===== config.mk =====
export PLATFORM = asap7
export DESIGN_NAME = psum_accumulator
export DESIGN_NICKNAME = d
export VERILOG_FILES = /design/src/rtl/psum_accumulator.sv
export SDC_FILE = /design/constraint.sdc
export NUM_CORES = 1
export LEC_CHECK = 0
export BUFFER_PORTS_ARGS = -buffer_cell BUFx2_ASAP7_75t_R
export CORE_UTILIZATION = 41
export CORNER = TC
export CTS_BUF_LIST = BUFx8_ASAP7_75t_R
export CTS_CLUSTER_SIZE = 14
export DETAILED_ROUTE_END_ITERATION = 6
export PLACE_DENSITY = 0.62
export SETUP_SLACK_MARGIN = 2.0
export SYNTH_ARGS = -nofsm -noshare
export SYNTH_HDL_FRONTEND = slang
export SYNTH_SLANG_ARGS = --single-unit

===== constraint.sdc =====
# times in ps, capacitances in fF
create_clock -name i_clk -period 1090 [get_ports i_clk]
set_input_delay 109 -clock i_clk [delete_from_list [all_inputs] [get_ports i_clk]]
set_output_delay 109 -clock i_clk [all_outputs]
set_load 10 [all_outputs]

===== src/rtl/psum_accumulator.sv =====
// Saturating accumulator for signed PE partial products, one group of
// (i_acc_len+1) terms at a time, with a single-entry valid/ready result register.
module psum_accumulator #(
  parameter int PROD_W = 17,
  parameter int ACC_W  = 24,
  parameter int CNT_W  = 8
) (
  input  logic              i_clk,
  input  logic              i_rst_n,
  input  logic              i_valid,
  input  logic [PROD_W-1:0] i_prod,
  input  logic [CNT_W-1:0]  i_acc_len,
  input  logic              i_clear,
  output logic              o_in_ready,
  output logic [ACC_W-1:0]  o_sum,
  output logic              o_sat,
  output logic              o_valid,
  input  logic              i_ready,
  output logic              o_busy
);

  typedef enum logic [0:0] {
    S_IDLE = 1'b0,
    S_ACC  = 1'b1
  } state_t;

  // Returns {saturated, value}: ACC_W+1-bit add clamped to the ACC_W signed range.
  function automatic logic [ACC_W:0] sat_add(input logic [ACC_W-1:0] a,
                                             input logic [ACC_W:0]   b);
    logic [ACC_W:0] s;
    s = {a[ACC_W-1], a} + b;
    if (s[ACC_W] != s[ACC_W-1]) begin
      if (s[ACC_W]) begin
        sat_add = {1'b1, 1'b1, {(ACC_W-1){1'b0}}};
      end else begin
        sat_add = {1'b1, 1'b0, {(ACC_W-1){1'b1}}};
      end
    end else begin
      sat_add = {1'b0, s[ACC_W-1:0]};
    end
  endfunction

  state_t             r_state;
  logic [ACC_W-1:0]   r_acc;
  logic [CNT_W-1:0]   r_len;
  logic [CNT_W:0]     r_cnt;
  logic               r_sat_g;
  logic [ACC_W-1:0]   r_sum;
  logic               r_sat;
  logic               r_valid;

  state_t             w_state_nxt;
  logic [ACC_W-1:0]   w_acc_nxt;
  logic [CNT_W-1:0]   w_len_nxt;
  logic [CNT_W:0]     w_cnt_nxt;
  logic [CNT_W:0]     w_cnt_inc;
  logic               w_satg_nxt;
  logic               w_done;
  logic               w_in_ready;
  logic               w_fire;
  logic [ACC_W:0]     w_prod_ext;
  logic [ACC_W:0]     w_sat_res;

  assign w_in_ready = ~r_valid | i_ready;
  assign w_fire     = i_valid & w_in_ready & ~i_clear;
  assign w_prod_ext = {{(ACC_W+1-PROD_W){i_prod[PROD_W-1]}}, i_prod};
  assign w_sat_res  = sat_add(r_acc, w_prod_ext);

  // Next-state, accumulator and completion decode
  always_comb begin
    w_state_nxt = r_state;
    w_acc_nxt   = r_acc;
    w_len_nxt   = r_len;
    w_cnt_nxt   = r_cnt;
    w_cnt_inc   = r_cnt;
    w_satg_nxt  = r_sat_g;
    w_done      = 1'b0;
    if (i_clear) begin
      w_state_nxt = S_IDLE;
      w_cnt_nxt   = {(CNT_W+1){1'b0}};
    end else if (w_fire) begin
      case (r_state)
        S_ACC: begin
          w_acc_nxt  = w_sat_res[ACC_W-1:0];
          w_satg_nxt = r_sat_g | w_sat_res[ACC_W];
          w_cnt_inc  = r_cnt + {{CNT_W{1'b0}}, 1'b1};
        end
        default: begin
          w_acc_nxt  = w_prod_ext[ACC_W-1:0];
          w_len_nxt  = i_acc_len;
          w_satg_nxt = 1'b0;
          w_cnt_inc  = {{CNT_W{1'b0}}, 1'b1};
        end
      endcase
      // Compare at CNT_W+1 bits so a full 2^CNT_W-term group cannot wrap
      if (w_cnt_inc == ({1'b0, w_len_nxt} + {{CNT_W{1'b0}}, 1'b1})) begin
        w_done      = 1'b1;
        w_state_nxt = S_IDLE;
        w_cnt_nxt   = {(CNT_W+1){1'b0}};
      end else begin
        w_state_nxt = S_ACC;
        w_cnt_nxt   = w_cnt_inc;
      end
    end else begin
      w_state_nxt = r_state;
    end
  end

  // Group state and running accumulator
  always_ff @(posedge i_clk or negedge i_rst_n) begin
    if (!i_rst_n) begin
      r_state <= S_IDLE;
      r_acc   <= {ACC_W{1'b0}};
      r_len   <= {CNT_W{1'b0}};
      r_cnt   <= {(CNT_W+1){1'b0}};
      r_sat_g <= 1'b0;
    end else begin
      r_state <= w_state_nxt;
      r_acc   <= w_acc_nxt;
      r_len   <= w_len_nxt;
      r_cnt   <= w_cnt_nxt;
      r_sat_g <= w_satg_nxt;
    end
  end

  // Result register: a completion wins over a same-cycle drain
  always_ff @(posedge i_clk or negedge i_rst_n) begin
    if (!i_rst_n) begin
      r_sum   <= {ACC_W{1'b0}};
      r_sat   <= 1'b0;
      r_valid <= 1'b0;
    end else if (w_done) begin
      r_sum   <= w_acc_nxt;
      r_sat   <= w_satg_nxt;
      r_valid <= 1'b1;
    end else if (i_ready) begin
      r_valid <= 1'b0;
    end else begin
      r_valid <= r_valid;
    end
  end

  assign o_in_ready = w_in_ready;
  assign o_sum      = r_sum;
  assign o_sat      = r_sat;
  assign o_valid    = r_valid;
  assign o_busy     = (r_state == S_ACC);

endmodule


==> qor.yml, run 1 <==
ff_latch_area_um2: 26.16
grt_pass1_vias: 6086
finish.utilization_pct: 46.14
period_needed_ps: 763.0
gp_congestion: 0.5784
syn_avg_cell_area_um2: 0.1317
initial_core_util_pct: 42.01
path_max_fanout: 20
portBuffers: 57
power_frac_seq_pct: 29.7
min_path_type: "reg -> reg"
hold_ws_ps: 54.99
clockPowerShare_pct: 22.3
cts.repair.resized: 0
worstPathRequired_ps: 1137
die_area_um2: 294.7
min_period_over_period_pct: 70.00
clk_pin_slew_ps: 18
stdcell_count: 926
first_pass_iters: 4
hold_viol_final: 0
multi_input_area_um2: 61.10
rsz0062_at_grt: "false"
synth_comb_area_leader: "compound AO/OA/AOI/OAI gates"
hold_depth: 1
cts-hold-fix-buffers: 0
rows: 55
synth-simple-area-share_pct: 24.12
end_kind: "flip-flop"
synth_fa_ha_area_share_pct: 1.824
finalSetupViolCount: 0
cts-root-buf: "BUFx8"
numCtsBuffers: 9
maxSlewHeadroom_pct: 28.54
r2r-end: "o_sum[14]$_DFFE_PN0P_"
die_x_um: 17.17
post_drt_wl_per_cell_um: 2.238
p_sw_w: 0.0001303
ant_nets: 0
critPathKind: "reg -> reg"
slew_viol_final: 0
arrival_ps: 810
clockBufferDepth: 2
syn_area_um2: 94.32
num_io_pins: 58
reg2regPathDepth: 17
nFillCells: 1198
drive_gt1_share_pct: 35.05
drtIter0Drc: 123
timing.rr.start: "r_acc[3]$_DFF_PN0_"
grt-ovfl-total: 0
r2r_setup_slack_ps: 327
min_to: "r_sat_g$_DFF_PN0_"
combinationalPowerShare_pct: 47.9
placed_cells: 910
setup_tns_ps: 0
skew_ps: 3.815
maxCapViolations: 0
htreeDepth: 3
cts_tree: "done"
powerDensity_nw_per_um2: 2923
grt_start_max_net_pins: 70
postCtsSetupRepairBufs: 0
timing.fmax_mhz: 1311
netlist_top_cells_area: "DFFASRHQNx1 28%, XNOR2x2 5.8%, NAND2x1 4.7%, AND2x2 4.6%, AOI21x1 4.3%"
finalPower_w: 0.0003028
tightest_slew_ps: 228.7
diodes: 0
drc_errors: 0
synth-xor-area-share_pct: 8.348
startpoint_type: "flip-flop"
max-vdd-ir-drop_mv: 0.9258
area_delta_synth_final_pct: 9.832
dpl.hpwl_mm: 1.540
power_leakage_nw: 73.80
coreArea_um2: 224.5
nNetsFinal: 843
clock_latency_ps: 55
yosysWarnings: 1
synth-seq-area-share_pct: 27.73
yosys.area.top_type: "DFFASRHQNx1"
synth-seq-cells: 69
status: "completed"
worstHoldStart: "r_sat_g$_DFF_PN0_"
num_vias: 7027
p_sw_share_pct: 43.04
synth_compound_area_share_pct: 30.50
via_per_inst: 7.589
synth_top_area_share_pct: 27.73
p_int_w: 0.0001724
track_usage_pct: 8.472
routed_wl_mm: 2.072
chipHeight_um: 17.17
clkSinkCount: 69
grt_pass1_wl_mm: 3.231
syn_inst: 716
yosysUniqueCellTypes: 42
## routing by layer
metal  GRT usage (%)  vias to the layer above  wire length [µm]
M7                 0                        -                 0
M6                 0                        0                 0
M5             1.845                        0                38
M4             1.810                       42               164
M3             15.64                      354               953
M2             22.17                     3987               915
M1                 -                     2644                 -
## cells in the mapped netlist (all sizes together)
cell type	count
AND5	8
AO21	45
NOR3	6
AO222	2
AOI21	35
AO22	4
OR5	7
AND3	20
NAND3	8
OR3	32
OAI21	17
OA211	22
MAJ	10
XNOR2	35
AND2	50
BUF	44
INV	77
OAI22	5
NOR2	24
AO221	6
AND4	8
AOI221	5
FA	2
DFFASRHQN	69
NAND2	51
OA31	9
AO32	3
AO31	7
TIEHI	1
OA21	40
OR2	9
AOI22	6
OR4	15
AO211	7
XOR2	14
OA22	4
AOI211	9
## stage by stage
stage	setup slack, ps	area, µm²
2_1_floorplan	385.3	97.29
3_3_place_gp	299.9	101.3
3_5_place_dp	294.4	101.3
4_1_cts	332.1	103.6
5_1_grt	303.9	103.6
6_report	327.0	103.6
## power groups by stage
stage	registers, W	clock network, W	logic (W)
after floorplan	0.0000833	0	0.000135
after global placement	0.0000916	0	0.000144
after detailed placement	0.0000914	0	0.000145
after CTS	0.0000900	0.0000683	0.000145
after global routing	0.0000910	0.0000705	0.000152
final	0.0000900	0.0000676	0.000145
## kinds of logic (layout without fill, tap and decap cells)
group / count (synthesis) / count (layout)
compound gates: 226 / 226
simple gates: 238 / 238
flops: 69 / 69
other cells: 1 / 69
xor+xnor: 49 / 49
buf+inv: 121 / 153
fa+ha+maj: 12 / 12
## flip-flops by register name (all words and copies together) (netlist names)
name,flops
o_busy,1
o_sat,1
r_cnt,9
r_acc,24
r_len,8
r_sat_g,1
o_valid,1
o_sum,24
## critical path, cell delays in order, from the launching register on
cell and delay (ps):
DFFASRHQNx1 84, XNOR2x2 41, OA211x2 29, OAI21x1 25, AO21x1 38, OA211x2 47, OA31x2 32, OR5x1 48
OA21x2 22, FAx1 93, NOR2x1 42, NOR2x1 75, AND2x2 50, AND2x2 22, AO211x2 23, OR4x1 40
AOI21x1 20, AOI21x1 16
## worst max-delay path by stage
stage,from,endpoint,slack (ps),cells after the start
after floorplan,i_prod[10],o_sum[14]$_DFFE_PN0P_,385,20
after global placement,i_prod[3],o_sum[14]$_DFFE_PN0P_,300,18
after detailed placement,i_prod[3],o_sum[14]$_DFFE_PN0P_,294,18
after CTS,r_acc[3]$_DFF_PN0_,o_sum[14]$_DFFE_PN0P_,332,17
after global routing,r_acc[3]$_DFF_PN0_,o_sum[14]$_DFFE_PN0P_,304,17
final,r_acc[3]$_DFF_PN0_,o_sum[14]$_DFFE_PN0P_,327,17
## placed cells by master, fill, tap and decap left out, types with 8 or more instances in the layout
cell type,count
NAND2x1,51
AND2x2,50
OR4x1,15
BUFx2,57
OA21x2,40
AOI21x1,35
NOR2x1,24
OA31x2,9
AND5x1,8
TIEHIx1,69
OAI21x1,17
AO21x1,45
AND3x1,19
OA211x2,22
MAJx2,10
XNOR2x2,34
XOR2x2,14
INVx1,77
OR2x2,9
AOI211x1,9
NAND3x1,8
DFFASRHQNx1,69
OR3x1,32
BUFx8,10
## final cells by class
cell class                 count  area share, %
multi-input combinational    525          58.99
sequential                    69          25.25
timing repair buffer          60          4.265
inverter                      77          3.251
tap                          110          3.096
tie                           69          2.913
clock buffer                  10          1.689
clock inverter                 6         0.5489
Power figures use the tool's default switching activity.
==> inputs of run 2 (changes only) <==
Settings changed: ABC_AREA from default to 1.
Clock period 1090 ps to 760 ps, I/O delays scaled along.
==> run 2 against run 1 <==
Global-route usage shrank 0.86 points. Clock skew shrank 0.33 ps. Clock power grew 36%. Routed wire length shrank 17%. Sequential cell count is the same. Via count shrank 15%. Count of clock-buffer cells in the layout shrank 1. Cell count grew 1.9%. Combinational power grew 74%. Critical path type unchanged. Largest power group unchanged.
==> qor.yml, run 2 <==
status: "completed"
stdcell_count: 944  # +1.9%
r2r-end: "o_sum[20]$_DFFE_PN0P_"
arrival_ps: 638  # -172 ps
placed_cells: 928  # +2.0%
worstPathRequired_ps: 810  # -327 ps
initial_core_util_pct: 41.77  # -0.24 points
yosys.area.top_type: "DFFASRHQNx1"
synth_ff_type: "DFFASRHQNx1"
cts-hold-fix-buffers: 0  # unchanged
cts-root-buf: "BUFx8"
cp_num_buf_inv: 1  # +1
most-common-layout-cells: "112 x INVx1, 83 x OAI21x1, 73 x NAND2x1"
path_delay_family: "simple AND/OR/NAND/NOR gates"
post-synth-top-count-cell: "INVx1"
syn_avg_cell_area_um2: 0.1311  # -0.51%
yosysWarnings: 1  # unchanged
async_reset_ff_share_pct: 100.0  # unchanged
min_period_over_period_pct: 77.40  # +7.4 points
synth_common_cells: "113 x INVx1, 83 x OAI21x1, 73 x NAND2x1"
finish.utilization_pct: 46.53  # +0.39 points
path_max_fanout: 15  # -25%
track_usage_pct: 7.615  # -0.86 points
min_path_type: "in -> reg"
startpoint_type: "flip-flop"
clockBufferDepth: 2  # unchanged
timing.rr.start: "r_acc[8]$_DFF_PN0_"
end_kind: "flip-flop"
synth_top_area_share_pct: 27.99  # +0.26 points
num_vias: 6002  # -15%
maxCapViolations: 0  # unchanged
syn_inst: 713  # -0.42%
die_x_um: 17.10  # -0.41%
clkSinkCount: 69  # unchanged
synth-seq-cells: 69  # unchanged
cp_cell_sequence: "XOR2x2 > NOR2x1 > INVx1 > NOR2x1 > AND2x2 > OAI21x1 > NAND2x1 > AOI21x1 > OA211x2 > FAx1 > AND2x2 > AO21x1 > NOR2x1 > OAI21x1 > NAND3x2 > NAND2x2"
grt_pass1_vias: 5710  # -6.2%
postCtsSetupRepairBufs: 0  # unchanged
area_delta_synth_final_pct: 11.41
reg2regPathDepth: 16  # -1
maxSlewHeadroom_pct: 16.08  # -12 points
power_leakage_nw: 71.22  # -3.5%
post_drt_wl_per_cell_um: 1.825  # -18%
synth-seq-area-share_pct: 27.99  # +0.26 points
setup_tns_ps: 0  # unchanged
drc_errors: 0  # unchanged
critPathKind: "reg -> reg"
rsz0062_at_grt: "false"
coreArea_um2: 223.7  # -0.36%
hold_viol_final: 0  # unchanged
nNetsFinal: 861  # +2.1%
drtIter0Drc: 106  # -14%
final_common_cell: "INVx1"
netlist_top_cells_area: "DFFASRHQNx1 28%, OAI21x1 10%, NAND3x2 6.9%, NAND2x1 6.8%, INVx1 5.3%"
grt_pass1_wl_mm: 2.793  # -14%
diodes: 0  # unchanged
routed_wl_mm: 1.723  # -17%
timing.fmax_mhz: 1700  # +30%
grt-ovfl-total: 0  # unchanged
tightest_slew_ps: 268.5  # +39.87 ps
crit_path_max_incr_delay_ps: 72  # -21 ps
period_needed_ps: 588.3  # -174.7 ps
worstHoldStart: "i_ready"
via_per_inst: 6.358  # -16%
numCtsBuffers: 9  # unchanged
syn_area_um2: 93.44  # -0.93%
grt_start_max_net_pins: 70  # unchanged
rows: 55  # unchanged
chipHeight_um: 17.10  # -0.41%
skew_ps: 3.487  # -0.3280 ps
cts_tree: "done"
crit_path_frequent_cell: "NOR2x1"
r2r_setup_slack_ps: 172  # -155 ps
ant_nets: 0  # unchanged
hold_depth: 3  # +2
gp_congestion: 0.5294  # -8.5%
clk_pin_slew_ps: 17  # about the same
die_area_um2: 292.3  # -0.83%
slowest_stage: "NOR2x1"
slew_viol_final: 0  # unchanged
yosysUniqueCellTypes: 34  # -19%
clock_latency_ps: 56  # about the same
cts.repair.resized: 0  # unchanged
drive_gt1_share_pct: 29.86  # -5.2 points
dpl.hpwl_mm: 1.323  # -14%
first_pass_iters: 4  # unchanged
powerDensity_nw_per_um2: 4484  # +53%
finalSetupViolCount: 0  # unchanged
num_io_pins: 58  # unchanged
portBuffers: 57  # unchanged
min_to: "o_valid$_DFFE_PN0P_"
htreeDepth: 3  # unchanged
max-vdd-ir-drop_mv: 1.092  # +18%
-- run 2: changes by cell type after synthesis, moves of 11 or more --
cell     change
OA211x2     -21
NOR2x1      +29
NAND2x2     +23
NAND2x1     +22
OR3x1       -28
OAI21x1     +66
XNOR2x2     -11
BUFx2       -18
OR4x1       -15
OA21x2      -11
AND3x1      -15
NAND3x2     +22
AND2x2      -13
INVx1       +36
-- run 2: worst min-delay path, stage by stage --
cell and delay, ps:
BUFx2 13, OR2x2 22, NAND2x1 10
-- run 2: layout make-up --
class | count | area (µm²)
fill | 1168 | 119.6
tap | 110 | 3.208
clock inverter | 7 | 0.6124
sequential | 69 | 26.16
tie | 69 | 3.018
clock buffer | 9 | 1.575
timing repair buffer | 63 | 4.797
multi-input combinational | 503 | 59.72
inverter | 114 | 5.016
-- run 2: kinds of logic (layout without fill, tap and decap cells) --
family	count (synthesis)	in the layout	share of synthesized area, %
AND/OR/NAND/NOR	251	251	32.08
other	1	69	0.04681
adder cells (fa/ha/maj)	3	3	0.5773
AO/OA/AOI/OAI	208	208	24.20
XOR/XNOR	41	41	7.053
buffers and inverters	140	193	8.051
flip-flops	69	69	27.99
-- run 2: stage by stage --
step	hold slack [ps]	area (µm²)	total power, W	setup slack, ps
finish	51.26	104.1	0.0004668	171.7
global route	50.30	104.1	0.0004865	143.7
CTS	49.97	104.1	0.0004705	169.0
detailed placement	63.87	101.9	0.0003779	141.6
global placement	63.78	101.9	0.0003778	146.6
floorplan	54.84	96.42	0.0003475	245.7
-- run 2: where the power goes --
part           internal (W)  total (W)  switching [W]  leakage [nW]
logic             0.0000996   0.000253       0.000153          57.0
clock network     0.0000448  0.0000920      0.0000472          2.86
registers          0.000108   0.000122      0.0000140          11.3
total              0.000252   0.000467       0.000215          71.2
-- run 2: layer usage --
metal  routed length (µm)  global-route usage, %
M7                      0                      0
M6                      0                      0
M5                     83                  3.180
M4                     68                  1.433
M3                    870                  15.44
M2                    701                  17.13
-- run 2: how the worst max path moves through the flow --
stage / start / end / slack (ps) / cells after the start
detailed placement: i_prod[10] / o_sum[22]$_DFFE_PN0P_ / 142 / 16
floorplan: i_prod[7] / o_sum[12]$_DFFE_PN0P_ / 246 / 17
CTS: r_acc[8]$_DFF_PN0_ / o_sum[22]$_DFFE_PN0P_ / 169 / 16
global route: r_acc[8]$_DFF_PN0_ / o_sum[22]$_DFFE_PN0P_ / 144 / 16
finish: r_acc[8]$_DFF_PN0_ / o_sum[20]$_DFFE_PN0P_ / 172 / 16
global placement: i_prod[10] / o_sum[18]$_DFFE_PN0P_ / 147 / 16
==> inputs of run 3 (changes only) <==
Settings changed: ABC_AREA 1 to 0, PLACE_DENSITY 0.62 to 0.64.
Clock period 760 ps to 510 ps, I/O delays scaled along.
==> run 3 against run 2 <==
The run now ends with negative setup slack unresolved. Count of clock-buffer cells in the layout did not move. Clock skew is 0.90 ps higher. Utilization up 5.3 points. First-iteration DRC count up 64%. Setup slack worse by 250 ps. Global-route usage increased by 1.6 points. Sequential share of layout area down 2.6 points. Via count increased by 26%.
==> qor.yml, run 3 (synthesis results as in run 1) <==
critPathKind: "reg -> reg"
cp_cell_sequence: "XNOR2x2 > OA211x2 > OAI21x1 > AO21x2 > OA211x2 > OA31x2 > OR5x1 > OA21x2 > FAx1 > NOR2x1 > NOR2x1 > BUFx3 > AND3x1 > OR5x1 > AO221x1 > OA21x2"
min_path_type: "in -> reg"
clock_latency_ps: 56  # about the same
routed_wl_mm: 2.231  # +29%
m2_length_um: 956  # +36%
skew_ps: 4.385  # +0.8984 ps
clockBufferDepth: 2  # unchanged
cts_tree: "done"
first_pass_iters: 4  # unchanged
area_delta_synth_final_pct: 23.36
slowest_stage: "DFFASRHQNx1"
cts-hold-fix-buffers: 0  # unchanged
tightest_slew_ps: 215.7  # -52.82 ps
initial_core_util_pct: 42.01  # +0.24 points
wl_m4_um: 175  # +160%
num_io_pins: 58  # unchanged
violations: "negative setup slack"
rsz0062_at_grt: "true"
hold_viol_final: 0  # unchanged
finish.instance_area_um2: 116.3  # +12%
postPlaceCellArea_um2: 111.1  # +9.0%
htreeDepth: 3  # unchanged
portBuffers: 57  # unchanged
arrival_ps: 637  # about the same
maxSlewHeadroom_pct: 32.59  # +17 points
nFillCells: 1241  # +6.3%
wl_m3_mm: 1.060  # +22%
nNetsFinal: 962  # +12%
multi_input_area_um2: 62.04  # +3.9%
coreArea_um2: 224.5  # +0.36%
num_vias: 7564  # +26%
grt_pass1_vias: 6979  # +22%
die_x_um: 17.17  # +0.42%
diodes: 0  # unchanged
ff_latch_area_um2: 26.16  # unchanged
post_drt_wl_per_cell_um: 2.135  # +17%
grt-ovfl-total: 0  # unchanged
powerDensity_nw_per_um2: 6197  # +38%
numCtsBuffers: 9  # unchanged
period_needed_ps: 586.4  # -1.870 ps
track_usage_pct: 9.200  # +1.6 points
drive_gt1_share_pct: 44.28  # +14 points
power_leakage_nw: 91.62  # +29%
drc_errors: 0  # unchanged
crit_path_max_incr_delay_ps: 75  # +3 ps
min_period_over_period_pct: 115.0  # +38 points
worst_slack_ps: -76.40  # -248.1 ps
end_kind: "flip-flop"
path_max_fanout: 5  # -10
hold_ws_ps: 17.05  # -34.21 ps
startpoint_type: "flip-flop"
final_common_cell: "BUFx3"
timing.fmax_mhz: 1705  # +0.32%
cts-root-buf: "BUFx8"
slew_viol_final: 0  # unchanged
most-common-layout-cells: "106 x BUFx3, 77 x INVx1, 69 x DFFASRHQNx1, 69 x TIEHIx1, 57 x BUFx2"
chipHeight_um: 17.17  # +0.42%
clk_pin_slew_ps: 18  # about the same
grt_pass1_wl_mm: 3.520  # +26%
grt_start_max_net_pins: 45  # -36%
gp_congestion: 0.5901  # +11%
drtIter0Drc: 174  # +64%
finalPower_w: 0.0007210  # +54%
status: "complete, but fails checks"
rows: 55  # unchanged
maxCapViolations: 0  # unchanged
finalSetupViolCount: 48  # +48
clkSinkCount: 69  # unchanged
ant_nets: 0  # unchanged
worstPathRequired_ps: 561  # -249 ps
die_area_um2: 294.7  # +0.83%
max-vdd-ir-drop_mv: 1.872  # +71%
dpl.hpwl_mm: 1.712  # +29%
setup_tns_ps: -2735  # -2735 ps
via_per_inst: 7.238  # +14%
## run 3: cell count changes in the layout (fill, tap and decap cells not counted), moves of 22 or more
cell     before  now
OAI21x1      83   17
NAND3x2      22    0
BUFx3         4  106
NOR2x1       53   23
NAND2x1      73   50
NAND2x2      23    1
OR3x1         4   32
INVx1       112   77
## run 3: worst paths after layout
kind                                    endpoint                 start  slack [ps]  cells after the start
min in group asynchronous   r_cnt[8]$_DFFE_PN0P_               i_rst_n          33                      1
hold reg to reg             r_len[3]$_DFFE_PN0P_  r_len[3]$_DFFE_PN0P_          57                      1
setup / recovery           o_sum[13]$_DFFE_PN0P_    r_acc[4]$_DFF_PN0_         -76                     16
hold / removal              r_len[7]$_DFFE_PN0P_          i_acc_len[7]          17                      2
max in group asynchronous    r_acc[15]$_DFF_PN0_               i_rst_n         356                      2
setup reg to reg           o_sum[13]$_DFFE_PN0P_    r_acc[4]$_DFF_PN0_         -76                     16
## run 3: metrics by stage
| step | util [%] | cells | setup slack (ps) |
|---|---|---|---|
| after detailed placement | 49.47 | 1016 | -83.70 |
| after global placement | 49.47 | 1016 | -77.60 |
| after global routing | 51.82 | 1045 | -96.28 |
| final | 51.82 | 1045 | -76.40 |
| after CTS | 51.30 | 1041 | -75.57 |
| after floorplan | - | 784 | -131.2 |
## run 3: layout make-up
cell class	count	area share, %
Clock buffer	9	1.353
Clock inverter	7	0.8647
Inverter	77	2.907
Multi-Input combinational cell	525	53.32
Sequential cell	69	22.48
Tap cell	110	2.757
Tie cell	69	2.594
Timing Repair Buffer	179	13.72
## run 3: report_power, final
group	total (W)	switching (W)	leakage, nW	internal, W
clock	0.000138	0.0000717	2.82	0.0000666
sequential	0.000175	0.0000186	12.2	0.000156
combinational	0.000408	0.000209	76.6	0.000199
## run 3: what timing repair did
| action | in CTS | in global routing |
|---|---|---|
| setup buffers | 8 | 5 |
| setup endpoints to repair | 48 | 48 |
| gates cloned | 1 | 0 |
| gates resized for setup | 14 | 10 |
| pin swaps | 25 | 31 |
## run 3: critical path: cells and delay by family (launching register included)
| family | cells | cell delay, ps |
|---|---|---|
| flops | 1 | 75 |
| compound gates | 8 | 214 |
| xor+xnor | 1 | 38 |
| buf+inv | 1 | 34 |
| simple gates | 5 | 157 |
| fa+ha+maj | 1 | 60 |
## run 3: layer usage
layer  vias to the layer above  part of all wire (%)  track usage, %
M4                          44                   7.8           1.876
M7                           -                     0               0
M5                           0                   1.7           1.818
M2                        4271                    43           23.19
M1                        2881                     -               -
M6                           0                     0               0
M3                         368                    48           17.93
